`src/rtl/codec_pkg.sv`:
```
// Shared codec timing constants for the I2S transmit path.
// All clocks and slot positions are derived from one free-running counter.
package codec_pkg;

  localparam int CNT_W     = 11;
  localparam int MCLK_BIT  = 1;
  localparam int SCLK_BIT  = 4;
  localparam int LRCLK_BIT = 10;
  localparam int SLOT_W    = 5;
  localparam int I2S_DELAY = 1;

  localparam logic [CNT_W-1:0]    CNT_LAST   = {CNT_W{1'b1}};
  localparam logic [SCLK_BIT:0]   PHASE_LAST = {(SCLK_BIT + 1){1'b1}};
  // The word is loaded in the slot before the MSB slot to realise the I2S one-bit delay.
  localparam logic [SLOT_W-1:0]   LOAD_SLOT  = SLOT_W'(I2S_DELAY - 1);

endpackage

```
`src/rtl/i2s_ser.sv`:
```
// One-channel parallel-load shift register driving the I2S data line.
// Loads at the end of the load slot so the MSB occupies the next slot, then zero-fills.
module i2s_ser #(
  parameter int DATA_W = 16
) (
  input  logic              clk,
  input  logic              rst_n,
  input  logic              bit_end,
  input  logic              load,
  input  logic [DATA_W-1:0] word,
  output logic              sd
);

  logic [DATA_W-1:0] sr_r;
  logic [DATA_W-1:0] sr_nxt_s;
  logic              sd_r;
  logic              sd_nxt_s;

  // choose between parallel load and zero-filling shift at each bit boundary
  always_comb begin
    sr_nxt_s = sr_r;
    sd_nxt_s = sd_r;
    if (bit_end) begin
      if (load) begin
        sd_nxt_s = word[DATA_W-1];
        sr_nxt_s = {word[DATA_W-2:0], 1'b0};
      end else begin
        sd_nxt_s = sr_r[DATA_W-1];
        sr_nxt_s = {sr_r[DATA_W-2:0], 1'b0};
      end
    end else begin
      sr_nxt_s = sr_r;
      sd_nxt_s = sd_r;
    end
  end

  // shift register and serial output state
  always_ff @(posedge clk or negedge rst_n) begin
    if (!rst_n) begin
      sr_r <= {DATA_W{1'b0}};
      sd_r <= 1'b0;
    end else begin
      sr_r <= sr_nxt_s;
      sd_r <= sd_nxt_s;
    end
  end

  assign sd = sd_r;

endmodule

```
`src/rtl/i2s_dac_tx.sv`:
```
// I2S transmitter: derives MCLK/SCLK/LRCLK from one counter and serializes
// latched left/right samples MSB-first with the standard one-bit delay.
module i2s_dac_tx #(
  parameter int DATA_W = 16
) (
  input  logic              clk,
  input  logic              rst_n,
  input  logic [DATA_W-1:0] lft_smpl,
  input  logic [DATA_W-1:0] rht_smpl,
  input  logic              mute,
  output logic              MCLK,
  output logic              SCLK,
  output logic              LRCLK,
  output logic              SDout,
  output logic              smpl_taken
);

  import codec_pkg::*;

  logic [CNT_W-1:0]  cnt_r;
  logic [CNT_W-1:0]  cnt_nxt_s;
  logic              latch_s;
  logic              bit_end_s;
  logic              load_s;
  logic [DATA_W-1:0] word_s;
  logic [DATA_W-1:0] lft_buf_r;
  logic [DATA_W-1:0] rht_buf_r;
  logic              mclk_r;
  logic              sclk_r;
  logic              lrclk_r;
  logic              taken_r;
  logic              sd_s;

  // counter successor, frame latch strobe, bit/slot strobes and channel select
  always_comb begin
    cnt_nxt_s = cnt_r + 11'd1;
    latch_s   = (cnt_r == CNT_LAST);
    bit_end_s = (cnt_r[SCLK_BIT:0] == PHASE_LAST);
    load_s    = (cnt_r[SCLK_BIT+SLOT_W:SCLK_BIT+1] == LOAD_SLOT);
    if (cnt_r[LRCLK_BIT]) begin
      word_s = rht_buf_r;
    end else begin
      word_s = lft_buf_r;
    end
  end

  // free-running counter; clock outputs track the counter value held this cycle
  always_ff @(posedge clk or negedge rst_n) begin
    if (!rst_n) begin
      cnt_r   <= {CNT_W{1'b0}};
      mclk_r  <= 1'b0;
      sclk_r  <= 1'b0;
      lrclk_r <= 1'b0;
      taken_r <= 1'b0;
    end else begin
      cnt_r   <= cnt_nxt_s;
      mclk_r  <= cnt_nxt_s[MCLK_BIT];
      sclk_r  <= cnt_nxt_s[SCLK_BIT];
      lrclk_r <= cnt_nxt_s[LRCLK_BIT];
      taken_r <= latch_s;
    end
  end

  // frame latch: capture samples (or zeros when muted) once per frame
  always_ff @(posedge clk or negedge rst_n) begin
    if (!rst_n) begin
      lft_buf_r <= {DATA_W{1'b0}};
      rht_buf_r <= {DATA_W{1'b0}};
    end else if (latch_s) begin
      if (mute) begin
        lft_buf_r <= {DATA_W{1'b0}};
        rht_buf_r <= {DATA_W{1'b0}};
      end else begin
        lft_buf_r <= lft_smpl;
        rht_buf_r <= rht_smpl;
      end
    end
  end

  i2s_ser #(
    .DATA_W (DATA_W)
  ) u_ser (
    .clk     (clk),
    .rst_n   (rst_n),
    .bit_end (bit_end_s),
    .load    (load_s),
    .word    (word_s),
    .sd      (sd_s)
  );

  assign MCLK       = mclk_r;
  assign SCLK       = sclk_r;
  assign LRCLK      = lrclk_r;
  assign SDout      = sd_s;
  assign smpl_taken = taken_r;

endmodule

```
`config.mk`:
```
export PLATFORM = ihp-sg13g2
export DESIGN_NAME = i2s_dac_tx
export DESIGN_NICKNAME = d
export VERILOG_FILES = /design/src/rtl/codec_pkg.sv /design/src/rtl/i2s_ser.sv /design/src/rtl/i2s_dac_tx.sv
export SDC_FILE = /design/constraint.sdc
export NUM_CORES = 1
export LEC_CHECK = 0
export BUFFER_PORTS_ARGS = -buffer_cell sg13g2_buf_4
export CAP_MARGIN = 20
export CORE_MARGIN = 24
export CORE_UTILIZATION = 40
export CTS_CLUSTER_DIAMETER = 40
export DETAILED_ROUTE_END_ITERATION = 7
export GPL_TIMING_DRIVEN = 0
export PLACE_DENSITY = 0.66
export SYNTH_ARGS = -nofsm -noshare
export SYNTH_HDL_FRONTEND = slang
export SYNTH_SLANG_ARGS = --single-unit
```
`constraint.sdc`:
```
create_clock -name clk -period 1.1 [get_ports clk]
set_input_delay 0.22 -clock clk [delete_from_list [all_inputs] [get_ports clk]]
set_output_delay 0.22 -clock clk [all_outputs]
set_load 0.1 [all_outputs]
```
; ---- Yosys cells after proc, flatten, opt, wreduce, memory -nomap -nowiden
; Cells that the tools add are included.
[classes]
reduce_logical = 1
mux = 5
addsub = 1
eq_ne = 2
[op_table]
columns = op, n
row1 = 16-bit two-way mux, 4
row2 = 11-bit by 1-bit adder with 11-bit output (second input constant), 1
row3 = 11-bit == test (second input constant), 1
row4 = 5-bit == test (second input constant), 1
row5 = 5-bit logical NOT, 1
row6 = 1-bit two-way mux, 1
[totals]
ff_bits = 64
out_inout_bits = 5
elab_cells = 18

; ---- Depth between registers and ports, before layout
; Gate-level depths: netlist of the first run.
[depth]
word_depth = 2
mapped_depth = 7

; ---- Modules after synthesis
; Synthesis of the first run repeated with hierarchy kept, for this count alone.
[unflattened]
hier_cells = 214
hier_area_um2 = 5240.0
[modules_own_cells]
columns = mod, area_each_um2, instances, seq_area_each_um2, cells_each
row1 = i2s_dac_tx, 3754.0, 1, 2155.5, 161
row2 = i2s_ser, 1486.0, 1, 783.8, 53

; ---- Least setup slack after synthesis of the first run
; OpenSTA, ideal clock, no wires.
[synth_path]
path_kind = reg-to-reg
startpoint = reg cnt_r[10]
endpoint = reg u_ser.sr_r[10]
t_required_ps = 978
n_path_buf = 2
path_stages_with_launch = 6
period_less_slack_ps = 1361
setup_slack_ps = -261
arrival_ps = 1240
cell_sequence = dfrbpq_1 -> buf_2 -> buf_2 -> mux2_1 -> mux2_1 -> mux2_1
[synth_via]
elab_chain_len = 2
[synth_rtl]
columns = item, line_no
row1 = "start, declared", i2s_dac_tx.sv:20  ; logic [CNT_W-1:0] cnt_r;
row2 = "start signal, assigned", i2s_dac_tx.sv:50  ; cnt_r <= {CNT_W{1'b0}};
row3 = "start signal, assigned", i2s_dac_tx.sv:56  ; cnt_r <= cnt_nxt_s;
row4 = 16-bit two-way mux, i2s_dac_tx.sv:40  ; if (cnt_r[LRCLK_BIT]) begin
row5 = 16-bit two-way mux, i2s_ser.sv:24  ; if (load) begin
row6 = "end signal, assigned", i2s_ser.sv:40  ; sr_r <= {DATA_W{1'b0}};
row7 = "end signal, assigned", i2s_ser.sv:43  ; sr_r <= sr_nxt_s;
row8 = "end, declared", i2s_ser.sv:14  ; logic [DATA_W-1:0] sr_r;
; Every way passes these cells.
; A chain may end at the register's enable or synchronous reset.

; ---- Worst setup path after layout of the first run
[layout_path]
startpoint = reg cnt_r[7]
endpoint = reg rht_buf_r[3]
[layout_via]
elab_chain_len = 1
[layout_rtl]
columns = item, line_no
row1 = 11-bit == test, i2s_dac_tx.sv:37  ; latch_s = (cnt_r == CNT_LAST);
row2 = "end signal, assigned", i2s_dac_tx.sv:68  ; rht_buf_r <= {DATA_W{1'b0}};
row3 = "end signal, assigned", i2s_dac_tx.sv:72  ; rht_buf_r <= {DATA_W{1'b0}};
row4 = "end signal, assigned", i2s_dac_tx.sv:75  ; rht_buf_r <= rht_smpl;
row5 = "end, declared", i2s_dac_tx.sv:27  ; logic [DATA_W-1:0] rht_buf_r;
; Every way passes these cells.

==> reports/results.ini, run 1 <==
[cells_and_area]
nets = 386
synthToLayoutAreaGrowth_pct = 38.6
diodes = 0
design_area_um2 = 7080
layout-drive-gt1-share_pct = 28.3
final_cell_mix = 51 x dfrbpq_1, 46 x mux2_1, 44 x buf_1
layout_commonest_cell = dfrbpq_1
final_util_pct = 57.3

[min_path]
whs_path_depth = 3
whs_endpoint = lft_buf_r[0]
hp-class = input pin to flip-flop
hp-start = lft_smpl[0]

[critical_path]
reg2reg_to = rht_buf_r[3]
arrival_ns = 1.33
path_delay_family = simple AND/OR/NAND/NOR gates
cp_slowest_stage_delay_ns = 0.23
rr_worst_depth = 7
crit_buf_inv = 4
cp_cell_sequence = nand4_1, or3_1, buf_8, buf_16, buf_16, buf_16, o21ai_1
cp_common_cell = buf_16
crit_type = flip-flop to flip-flop
crit_slowest_cell = or3_1
timing.rr.start = cnt_r[7]
reg2reg_setup_slack_ns = -0.04
critPathRequiredTime_ns = 1.30
crit_fanout = 8
cp-start-kind = flip-flop
end_kind = flip-flop

[power]
leakage_nw = 402
power_density_nw_per_um2 = 663
ir_drop_mv = 5.58

[cts]
clk_latency_ns = 0.33
path_clk_slew_ns = 0.03
cts_buffers = 17
cts_buffer_depth = 2
cts_tree = built
ctsHoldBuffers = 0
cts-root-buf = buf_4
cts_sinks = 60
cts_htree_levels = 4

[synth]
yosysUniqueCellTypes = 20
avgSynthCellArea_um2 = 20.6
synth_area_leaders = dfrbpq_1 58%, mux2_1 16%, o21ai_1 5.9%, nand2b_1 5.7%, nand2_1 5.3%
syn_nets = 283
synth_top_area_share_pct = 57.5
netlist_area_um2 = 5110
synth-seq-cells = 60
yosys_warnings = 1
synth_cells = 248
synth_top_cell_by_area = dfrbpq_1
synth-seq-area-share_pct = 57.5

[grt]
antenna_found_initial = 0
grt_overflow_total = 0
grt.total_usage_pct = 5.38
grt_pass1_vias = 2234
grt_pass1_wl_mm = 15.3
grt_max_degree = 17

[floorplanning]
die_h_um = 161
start_util_pct = 41.3
nWellTaps = 0
die-area_um2 = 25900
rows = 29
core_area_um2 = 12400
io-pin-count = 40
die_w_um = 161

[timing]
setup_viol = 27
hold_viol_final = 0
fin_crit_sh_pct = 103
max_freq_mhz = 880
tightestPinTransition_ns = 0.232
final.setup_skew_ns = 0.00428
rsz0062_at_grt = true
min_period_ns = 1.14
holdWs_ns = 0.0603
maxSlewHeadroom_pct = 90.7
drv_fanout = 1
tns_ns = -0.446
timing.final.ws_setup_ns = -0.0360
maxSlewViolCount = 0

[routing]
wl_metal2_mm = 5.77
dr.pass1.iters = 4
vias_per_cell = 5.62
routedWlPerCell_um = 26.6
vias = 2044
drtIter0Drc = 87
metal3_length_mm = 3.87
drc_errors = 0
wl_metal4_um = 40
final_antenna_net_count = 0
wirelength_mm = 9.68

[placed_design]
dp_hpwl_mm = 7.05
dp_slack_ns = -0.573
port_buffers = 39
gp_congestion = 0.478
dpl_cell_area_um2 = 5880

[status]
violations = fanout limit, setup timing
status = finished with violations

[run]
drv_cap = 0

-- what timing repair did --
| action | CTS | global route |
|---|---|---|
| setup endpoints to repair | 45 | 49 |
| gates cloned | 0 | 0 |
| pin swaps | 20 | 10 |
| setup buffers | 15 | 7 |
| gates resized for setup | 56 | 19 |
-- state kept, by name, summed over array words and instances (netlist names) --
register and count:
smpl_taken 1, cnt_r 11, u_ser.sd 1, u_ser.sr_r 15
rht_buf_r 16, lft_buf_r 16
-- stage by stage --
| step | power, mW | instances |
|---|---|---|
| detailed placement | 2.85 | 311 |
| global placement | 2.84 | 287 |
| CTS | 4.72 | 357 |
| global route | 4.84 | 364 |
| finish | 4.70 | 364 |
| floorplan | 2.74 | 248 |
-- worst min-delay path, cell delays in order --
cell and delay [ns]:
buf_4 0.06, nand2b_1 0.03, o21ai_1 0.05
-- report_power, final --
group | internal, mW | switching (mW) | total [mW]
logic | 0.0863 | 0.0611 | 0.147
clock network | 1.22 | 0.649 | 1.87
registers | 2.68 | 0 | 2.68
-- metal layers --
| metal | vias to the layer above | global-route usage [%] | share of wire (%) |
|---|---|---|---|
| Metal1 | 1122 | - | - |
| Metal2 | 908 | 14.1 | 60 |
| Metal3 | 14 | 8.08 | 40 |
| Metal4 | 0 | 0 | 0.41 |
| Metal5 | - | 0 | 0 |
-- area by class of cell --
| class | count | area (um^2) |
|---|---|---|
| clock inverters | 4 | 21.8 |
| fillers | 617 | 5280 |
| repair buffers | 85 | 1320 |
| plain buffers | 15 | 296 |
| flip-flops and latches | 60 | 2960 |
| multi-input cells | 170 | 2010 |
| clock buffers | 28 | 472 |
| inverters | 2 | 10.9 |
-- how the worst max path moves through the flow --
stage / slack, ns / from / end / cells past startpoint
2_1_floorplan: -0.01 / cnt_r[1] / lft_buf_r[0] / 5
3_3_place_gp: -0.02 / cnt_r[6] / u_ser.sr_r[11] / 6
3_5_place_dp: -0.57 / cnt_r[10] / lft_buf_r[11] / 9
4_1_cts: -0.03 / cnt_r[6] / rht_buf_r[15] / 8
5_1_grt: -0.1 / cnt_r[7] / rht_buf_r[3] / 7
6_report: -0.04 / cnt_r[7] / rht_buf_r[3] / 7
-- cell usage after synthesis --
library cell and number:
and3_1 1, and4_1 1, buf_1 4, buf_2 3
buf_4 8, buf_8 1, dfrbpq_1 60, inv_1 2
mux2_1 46, nand2_1 37, nand2b_1 32, nand3_1 3
nand4_1 3, nor2_1 1, nor2b_1 1, nor4_1 1
o21ai_1 33, or3_1 1, xnor2_1 7, xor2_1 3
-- logic make-up after synthesis --
logic type      synth area share [%]
compound gates                  5.86
xor+xnor                        2.84
buf+inv                         4.05
flops                           57.5
mux                             16.3
simple gates                    13.4
Note: power is estimated with default switching activity, not from simulation.
==> inputs of run 2 (changes only) <==
--- a/config.mk
+++ b/config.mk
@@ -7,6 +7,7 @@
 export LEC_CHECK = 0
 export BUFFER_PORTS_ARGS = -buffer_cell sg13g2_buf_4
 export CAP_MARGIN = 20
+export CORE_ASPECT_RATIO = 1.25
 export CORE_MARGIN = 24
 export CORE_UTILIZATION = 40
 export CTS_CLUSTER_DIAMETER = 40
==> run 2 against run 1 <==
  * First-iteration DRC count is 40% higher
  * Largest power group unchanged
  * Sequential share of layout area is 0.070 points lower
  * Worst hold slack better by 0.00063 ns
  * Worst setup slack worse by 0.024 ns
  * Clock skew is 0.0011 ns higher
  * Critical path type unchanged
  * Final area is 0.23% higher
  * The run still ends with fanout limit, setup timing unresolved
  * Via count is 5.6% higher
  * Die area is 0.26% higher
  * Critical path depth stayed put
  * Highest routed layer unchanged
  * Non-clock buffer count is 9 higher
==> reports/results.ini, run 2 (synthesis results as in run 1) <==
[cts]
cts_buffer_depth = 2  ; unchanged
cts_htree_levels = 4  ; unchanged
cts_sinks = 60  ; unchanged
path_clk_slew_ns = 0.03  ; about the same
clk_latency_ns = 0.33  ; about the same
cts-root-buf = buf_4
cts_tree = built
cts_buffers = 17  ; unchanged
ctsHoldBuffers = 0  ; unchanged

[cells_and_area]
layout_commonest_cell = dfrbpq_1
synthToLayoutAreaGrowth_pct = 38.9
stdcell_count = 373  ; +2.5%
diodes = 0  ; unchanged
layout-drive-gt1-share_pct = 28.2  ; -0.15 points
reg.largest.list = lft_buf_r: 16 flops, rht_buf_r: 16 flops, u_ser.sr_r: 15 flops
final_cell_mix = 50 x dfrbpq_1, 48 x buf_1, 47 x buf_4
nets = 395  ; +2.3%

[run]
drv_cap = 0  ; unchanged

[timing]
drv_fanout = 1  ; unchanged
tightestPinTransition_ns = 0.236  ; +0.00401 ns
rsz0062_at_grt = true
fin_crit_sh_pct = 105  ; +2.2 points
setup_viol = 27  ; unchanged
final.setup_skew_ns = 0.00535  ; +0.00107 ns
tns_ns = -0.787  ; -0.341 ns
maxSlewViolCount = 0  ; unchanged
max_freq_mhz = 862  ; -2.1%
timing.final.ws_setup_ns = -0.0603  ; -0.0243 ns
min_period_ns = 1.16  ; +0.0243 ns
maxSlewHeadroom_pct = 90.6  ; -0.16 points
hold_viol_final = 0  ; unchanged

[critical_path]
cp-start-kind = flip-flop
rr_worst_depth = 7  ; unchanged
crit_fanout = 8  ; unchanged
end_kind = flip-flop
timing.rr.start = cnt_r[2]
cp_cell_sequence = nand4_1, or3_1, buf_8, buf_16, buf_16, buf_16, o21ai_1
critPathRequiredTime_ns = 1.29  ; about the same
crit_type = flip-flop to flip-flop
reg2reg_to = lft_buf_r[2]
cp_common_cell = buf_16
crit_slowest_cell = or3_1
reg2reg_setup_slack_ns = -0.06  ; -0.02 ns
arrival_ns = 1.35  ; +0.02 ns
cp_slowest_stage_delay_ns = 0.22  ; about the same

[min_path]
whs_path_depth = 3  ; unchanged
hp-class = input pin to flip-flop
hp-start = lft_smpl[15]
whs_endpoint = lft_buf_r[15]

[power]
total_power_mw = 4.71  ; +0.20%
ir_drop_mv = 4.25  ; -24%
power_density_nw_per_um2 = 663  ; about the same
leakage_nw = 387  ; -3.8%

[grt]
grtUsagemetal3_pct = 8.14  ; +0.069 points
grt_pass1_wl_mm = 15.8  ; +3.4%
grt_max_degree = 17  ; unchanged
grt.total_usage_pct = 5.71  ; +0.33 points
busiest_layer = Metal2
grt_overflow_total = 0  ; unchanged
use_metal2_pct = 15.4  ; +1.3 points
grt_pass1_vias = 2348  ; +5.1%
metal4_usage_pct = 0  ; unchanged
antenna_found_initial = 0  ; unchanged

[floorplanning]
die-area_um2 = 26000  ; +0.26%
rows = 32  ; +10%
nWellTaps = 0  ; unchanged
start_util_pct = 41.9  ; +0.58 points
core_area_um2 = 12200  ; -1.4%
die_h_um = 174  ; +8.3%
io-pin-count = 40  ; unchanged
die_w_um = 149  ; -7.4%

[placed_design]
gp_congestion = 0.484  ; +1.3%
place_inst = 312  ; +0.32%
dp_slack_ns = -0.496  ; +0.0771 ns
dp_hpwl_mm = 7.13  ; +1.2%
port_buffers = 39  ; unchanged

[routing]
drc_errors = 0  ; unchanged
wl_metal2_mm = 5.85  ; +1.4%
wirelength_mm = 10.0  ; +3.8%
wl_metal4_um = 97  ; +140%
vias = 2159  ; +5.6%
dr.pass1.iters = 4  ; unchanged
vias_per_cell = 5.79  ; +3.1%
final_antenna_net_count = 0  ; unchanged
metal3_length_mm = 4.10  ; +5.9%
routedWlPerCell_um = 26.9  ; +1.3%
drtIter0Drc = 122  ; +40%

[status]
status = finished with violations
violations = fanout limit, setup timing

run 2: layout make-up:
class | instances | area (um^2)
inverters | 2 | 10.9
fillers | 621 | 5090
repair buffers | 95 | 1400
multi-input cells | 170 | 1990
flip-flops and latches | 60 | 2960
clock inverters | 4 | 21.8
clock buffers | 28 | 472
plain buffers | 14 | 249
run 2: worst max-delay path by stage:
stage	startpoint	to
2_1_floorplan	cnt_r[1]	lft_buf_r[0]
3_3_place_gp	cnt_r[6]	u_ser.sr_r[11]
3_5_place_dp	cnt_r[10]	lft_buf_r[4]
4_1_cts	cnt_r[1]	lft_buf_r[2]
5_1_grt	cnt_r[0]	lft_buf_r[2]
6_report	cnt_r[2]	lft_buf_r[2]
run 2: power breakdown:
| part | switching (mW) | internal [mW] | total (mW) |
|---|---|---|---|
| logic | 0.0618 | 0.0868 | 0.149 |
| clock network | 0.656 | 1.22 | 1.87 |
| registers | 0 | 2.68 | 2.68 |
| total | 0.718 | 3.99 | 4.71 |
run 2: worst max-delay path: cells and delay by family, from the launching register on:
kind | cells | cell delay, ns
AND/OR/NAND/NOR | 2 | 0.41
buffers and inverters | 4 | 0.31
flip-flops | 1 | 0.19
AO/OA/AOI/OAI | 1 | 0.11
run 2: stage by stage:
stage | area, um^2 | utilization [%] | hold WS, ns
floorplan | 5140 | - | 0.262
global placement | 5710 | 46.8 | 0.271
detailed placement | 5890 | 48.3 | 0.276
CTS | 6970 | 57.1 | 0.0424
global route | 7100 | 58.2 | 0.0200
finish | 7100 | 58.2 | 0.0609
run 2: routing by layer:
| layer | up-vias | share of wire (%) |
|---|---|---|
| Metal1 | 1141 | - |
| Metal2 | 993 | 58 |
| Metal3 | 25 | 41 |
| Metal4 | 0 | 0.97 |
| Metal5 | - | 0 |
run 2: repair_timing:
item | 4_1_cts | 5_1_grt
pin swaps | 15 | 18
setup endpoints to repair | 45 | 49
gates resized for setup | 57 | 18
setup buffers | 24 | 11
==> inputs of run 3 (changes only) <==
--- a/config.mk
+++ b/config.mk
@@ -9,11 +9,12 @@
 export CAP_MARGIN = 20
 export CORE_ASPECT_RATIO = 1.25
 export CORE_MARGIN = 24
-export CORE_UTILIZATION = 40
+export CORE_UTILIZATION = 51
 export CTS_CLUSTER_DIAMETER = 40
 export DETAILED_ROUTE_END_ITERATION = 7
 export GPL_TIMING_DRIVEN = 0
-export PLACE_DENSITY = 0.66
+export PLACE_DENSITY = 0.77
+export RECOVER_POWER = 25
 export SYNTH_ARGS = -nofsm -noshare
 export SYNTH_HDL_FRONTEND = slang
 export SYNTH_SLANG_ARGS = --single-unit
==> run 3 against run 2 <==
  * The run still ends with fanout limit, setup timing unresolved
  * Total power increased by 0.33%
  * Critical path type unchanged
  * Final area increased by 2.4%
  * Critical endpoint is now lft_buf_r[3]
  * Combinational power about the same
  * Worst setup slack got worse by 0.014 ns
  * Die area decreased by 15%
  * Critical path depth unchanged
  * Clock power about the same
  * First-iteration DRC count increased by 68%
  * Cell count increased by 0.54%
  * Register-to-register slack about the same
==> reports/results.ini, run 3 (synthesis results as in run 1) <==
[power]
p_clk_share_pct = 39.9  ; about the same
p_seq_share_pct = 56.8  ; -0.2 points
p_int_mw = 3.99  ; about the same
power_frac_comb_pct = 3.2  ; about the same
leakage_nw = 222  ; -43%
power_density_nw_per_um2 = 650  ; -2.0%
power_switching_mw = 0.736  ; +2.5%
ir_drop_mv = 7.62  ; +79%
swShare_pct = 15.6  ; +0.33 points

[timing]
setup_viol = 19  ; -30%
maxSlewHeadroom_pct = 89.7  ; -0.88 points
rsz0062_at_grt = true
max_freq_mhz = 851  ; -1.2%
min_period_ns = 1.17  ; +0.0142 ns
final.setup_skew_ns = 0.00779  ; +0.00244 ns
drv_fanout = 1  ; unchanged
fin_crit_sh_pct = 107  ; +1.3 points
hold_viol_final = 0  ; unchanged
timing.final.ws_setup_ns = -0.0744  ; -0.0142 ns
maxSlewViolCount = 0  ; unchanged
tightestPinTransition_ns = 0.258  ; +0.0221 ns

[routing]
drc_errors = 0  ; unchanged
routedWlPerCell_um = 30.3  ; +13%
dr.pass1.iters = 4  ; unchanged
vias_per_cell = 6.12  ; +5.7%
vias = 2295  ; +6.3%
drtIter0Drc = 205  ; +68%
final_antenna_net_count = 0  ; unchanged
wirelength_mm = 11.4  ; +13%

[cts]
cts_buffers = 17  ; unchanged
cts-root-buf = buf_4
cts_tree = built
path_clk_slew_ns = 0.03  ; about the same
cts_sinks = 60  ; unchanged
ctsHoldBuffers = 0  ; unchanged
clk_latency_ns = 0.33  ; about the same
cts_buffer_depth = 2  ; unchanged
cts_htree_levels = 4  ; unchanged

[grt]
antenna_found_initial = 0  ; unchanged
grt_pass1_vias = 2324  ; -1.0%
grt.total_usage_pct = 7.07  ; +1.4 points
grt_overflow_total = 0  ; unchanged
grt_max_degree = 17  ; unchanged
grt_pass1_wl_mm = 16.9  ; +7.1%

[critical_path]
cp_cell_sequence = nand4_1, or3_1, buf_8, buf_16, buf_16, buf_16, o21ai_1
crit_fanout = 8  ; unchanged
end_kind = flip-flop
arrival_ns = 1.36  ; about the same
crit_type = flip-flop to flip-flop
critPathRequiredTime_ns = 1.29  ; about the same
crit_slowest_cell = or3_1
cp-start-kind = flip-flop
cp_slowest_stage_delay_ns = 0.23  ; about the same
cp_common_cell = buf_16

[floorplanning]
start_util_pct = 54.1  ; +12 points
rows = 28  ; -13%
core_area_um2 = 9450  ; -23%
die_h_um = 160  ; -8.3%
nWellTaps = 0  ; unchanged
die-area_um2 = 22000  ; -15%
io-pin-count = 40  ; unchanged
die_w_um = 138  ; -7.8%

[cells_and_area]
layout-drive-gt1-share_pct = 30.1  ; +2.0 points
synthToLayoutAreaGrowth_pct = 42.2
design_area_um2 = 7270  ; +2.4%
layout_commonest_cell = buf_1
final_util_pct = 76.9  ; +19 points
final_cell_mix = 55 x buf_1, 50 x dfrbpq_1, 46 x mux2_1
reg.largest.list = lft_buf_r: 16 flops, rht_buf_r: 16 flops, u_ser.sr_r: 15 flops
nets = 397  ; +0.51%
diodes = 0  ; unchanged

[min_path]
hp-class = input pin to flip-flop

[status]
status = finished with violations
violations = fanout limit, setup timing

[placed_design]
port_buffers = 39  ; unchanged
gp_congestion = 0.495  ; +2.3%
dpl_cell_area_um2 = 5890  ; unchanged
dp_hpwl_mm = 6.86  ; -3.8%

[run]
drv_cap = 0  ; unchanged

run 3: changes by cell type in the layout (fill, tap and decap cells not counted), sizes merged:
cell	before	now
buf	137	139
run 3: repair_timing:
action,CTS,global route
setup endpoints to repair,45,49
pin swaps,21,16
setup buffers,21,15
gates resized for setup,60,33
run 3: area by class of cell:
type,instances,area [um^2]
flip-flops and latches,60,2960
fillers,336,2180
multi-input cells,170,2040
repair buffers,97,1440
clock buffers,28,472
plain buffers,14,332
clock inverters,4,21.8
inverters,2,10.9
run 3: critical path: cells and delay by family (launching register included):
family / cells / cell delay [ns]
compound gates: 1 / 0.12
buf+inv: 4 / 0.32
flops: 1 / 0.19
simple gates: 2 / 0.39
run 3: metal layers:
| layer | vias up | part of all wire (%) | routed length, um | GRT usage, % |
|---|---|---|---|---|
| Metal3 | 108 | 38 | 4290 | 9.55 |
| Metal2 | 1047 | 55 | 6290 | 19.7 |
| Metal5 | - | 0 | 0 | 0 |
| Metal4 | 0 | 7.0 | 801 | 0.311 |
| Metal1 | 1140 | - | - | - |
run 3: stage by stage:
step | std cells | hold slack (ns) | worst slack [ns] | setup TNS, ns | total power, mW
CTS | 364 | 0.0520 | -0.00638 | -0.00638 | 4.72
global route | 375 | 0.0290 | -0.132 | -2.76 | 4.85
detailed placement | 312 | 0.275 | -0.491 | -15.56 | 2.85
global placement | 287 | 0.271 | -0.0143 | -0.0677 | 2.84
floorplan | 248 | 0.262 | -0.0109 | -0.312 | 2.74
finish | 375 | 0.0637 | -0.0744 | -0.407 | 4.72
run 3: final timing paths:
path	from	to	slack, ns	cells after the start
min in group asynchronous	rst_n	u_ser.sr_r[4]	0.27	2
max	cnt_r[0]	lft_buf_r[3]	-0.07	7
max in group asynchronous	rst_n	rht_buf_r[8]	0.25	4
min	rht_smpl[12]	rht_buf_r[12]	0.06	3
max reg2reg	cnt_r[0]	lft_buf_r[3]	-0.07	7
min reg2reg	lft_buf_r[1]	lft_buf_r[1]	0.29	2
run 3: power by group through the flow:
stage	logic (mW)	registers, mW	clock network [mW]
6_report	0.151	2.68	1.89
5_1_grt	0.164	2.68	2.01
4_1_cts	0.150	2.68	1.89
3_5_place_dp	0.149	2.71	0
3_3_place_gp	0.134	2.71	0
2_1_floorplan	0.0359	2.71	0
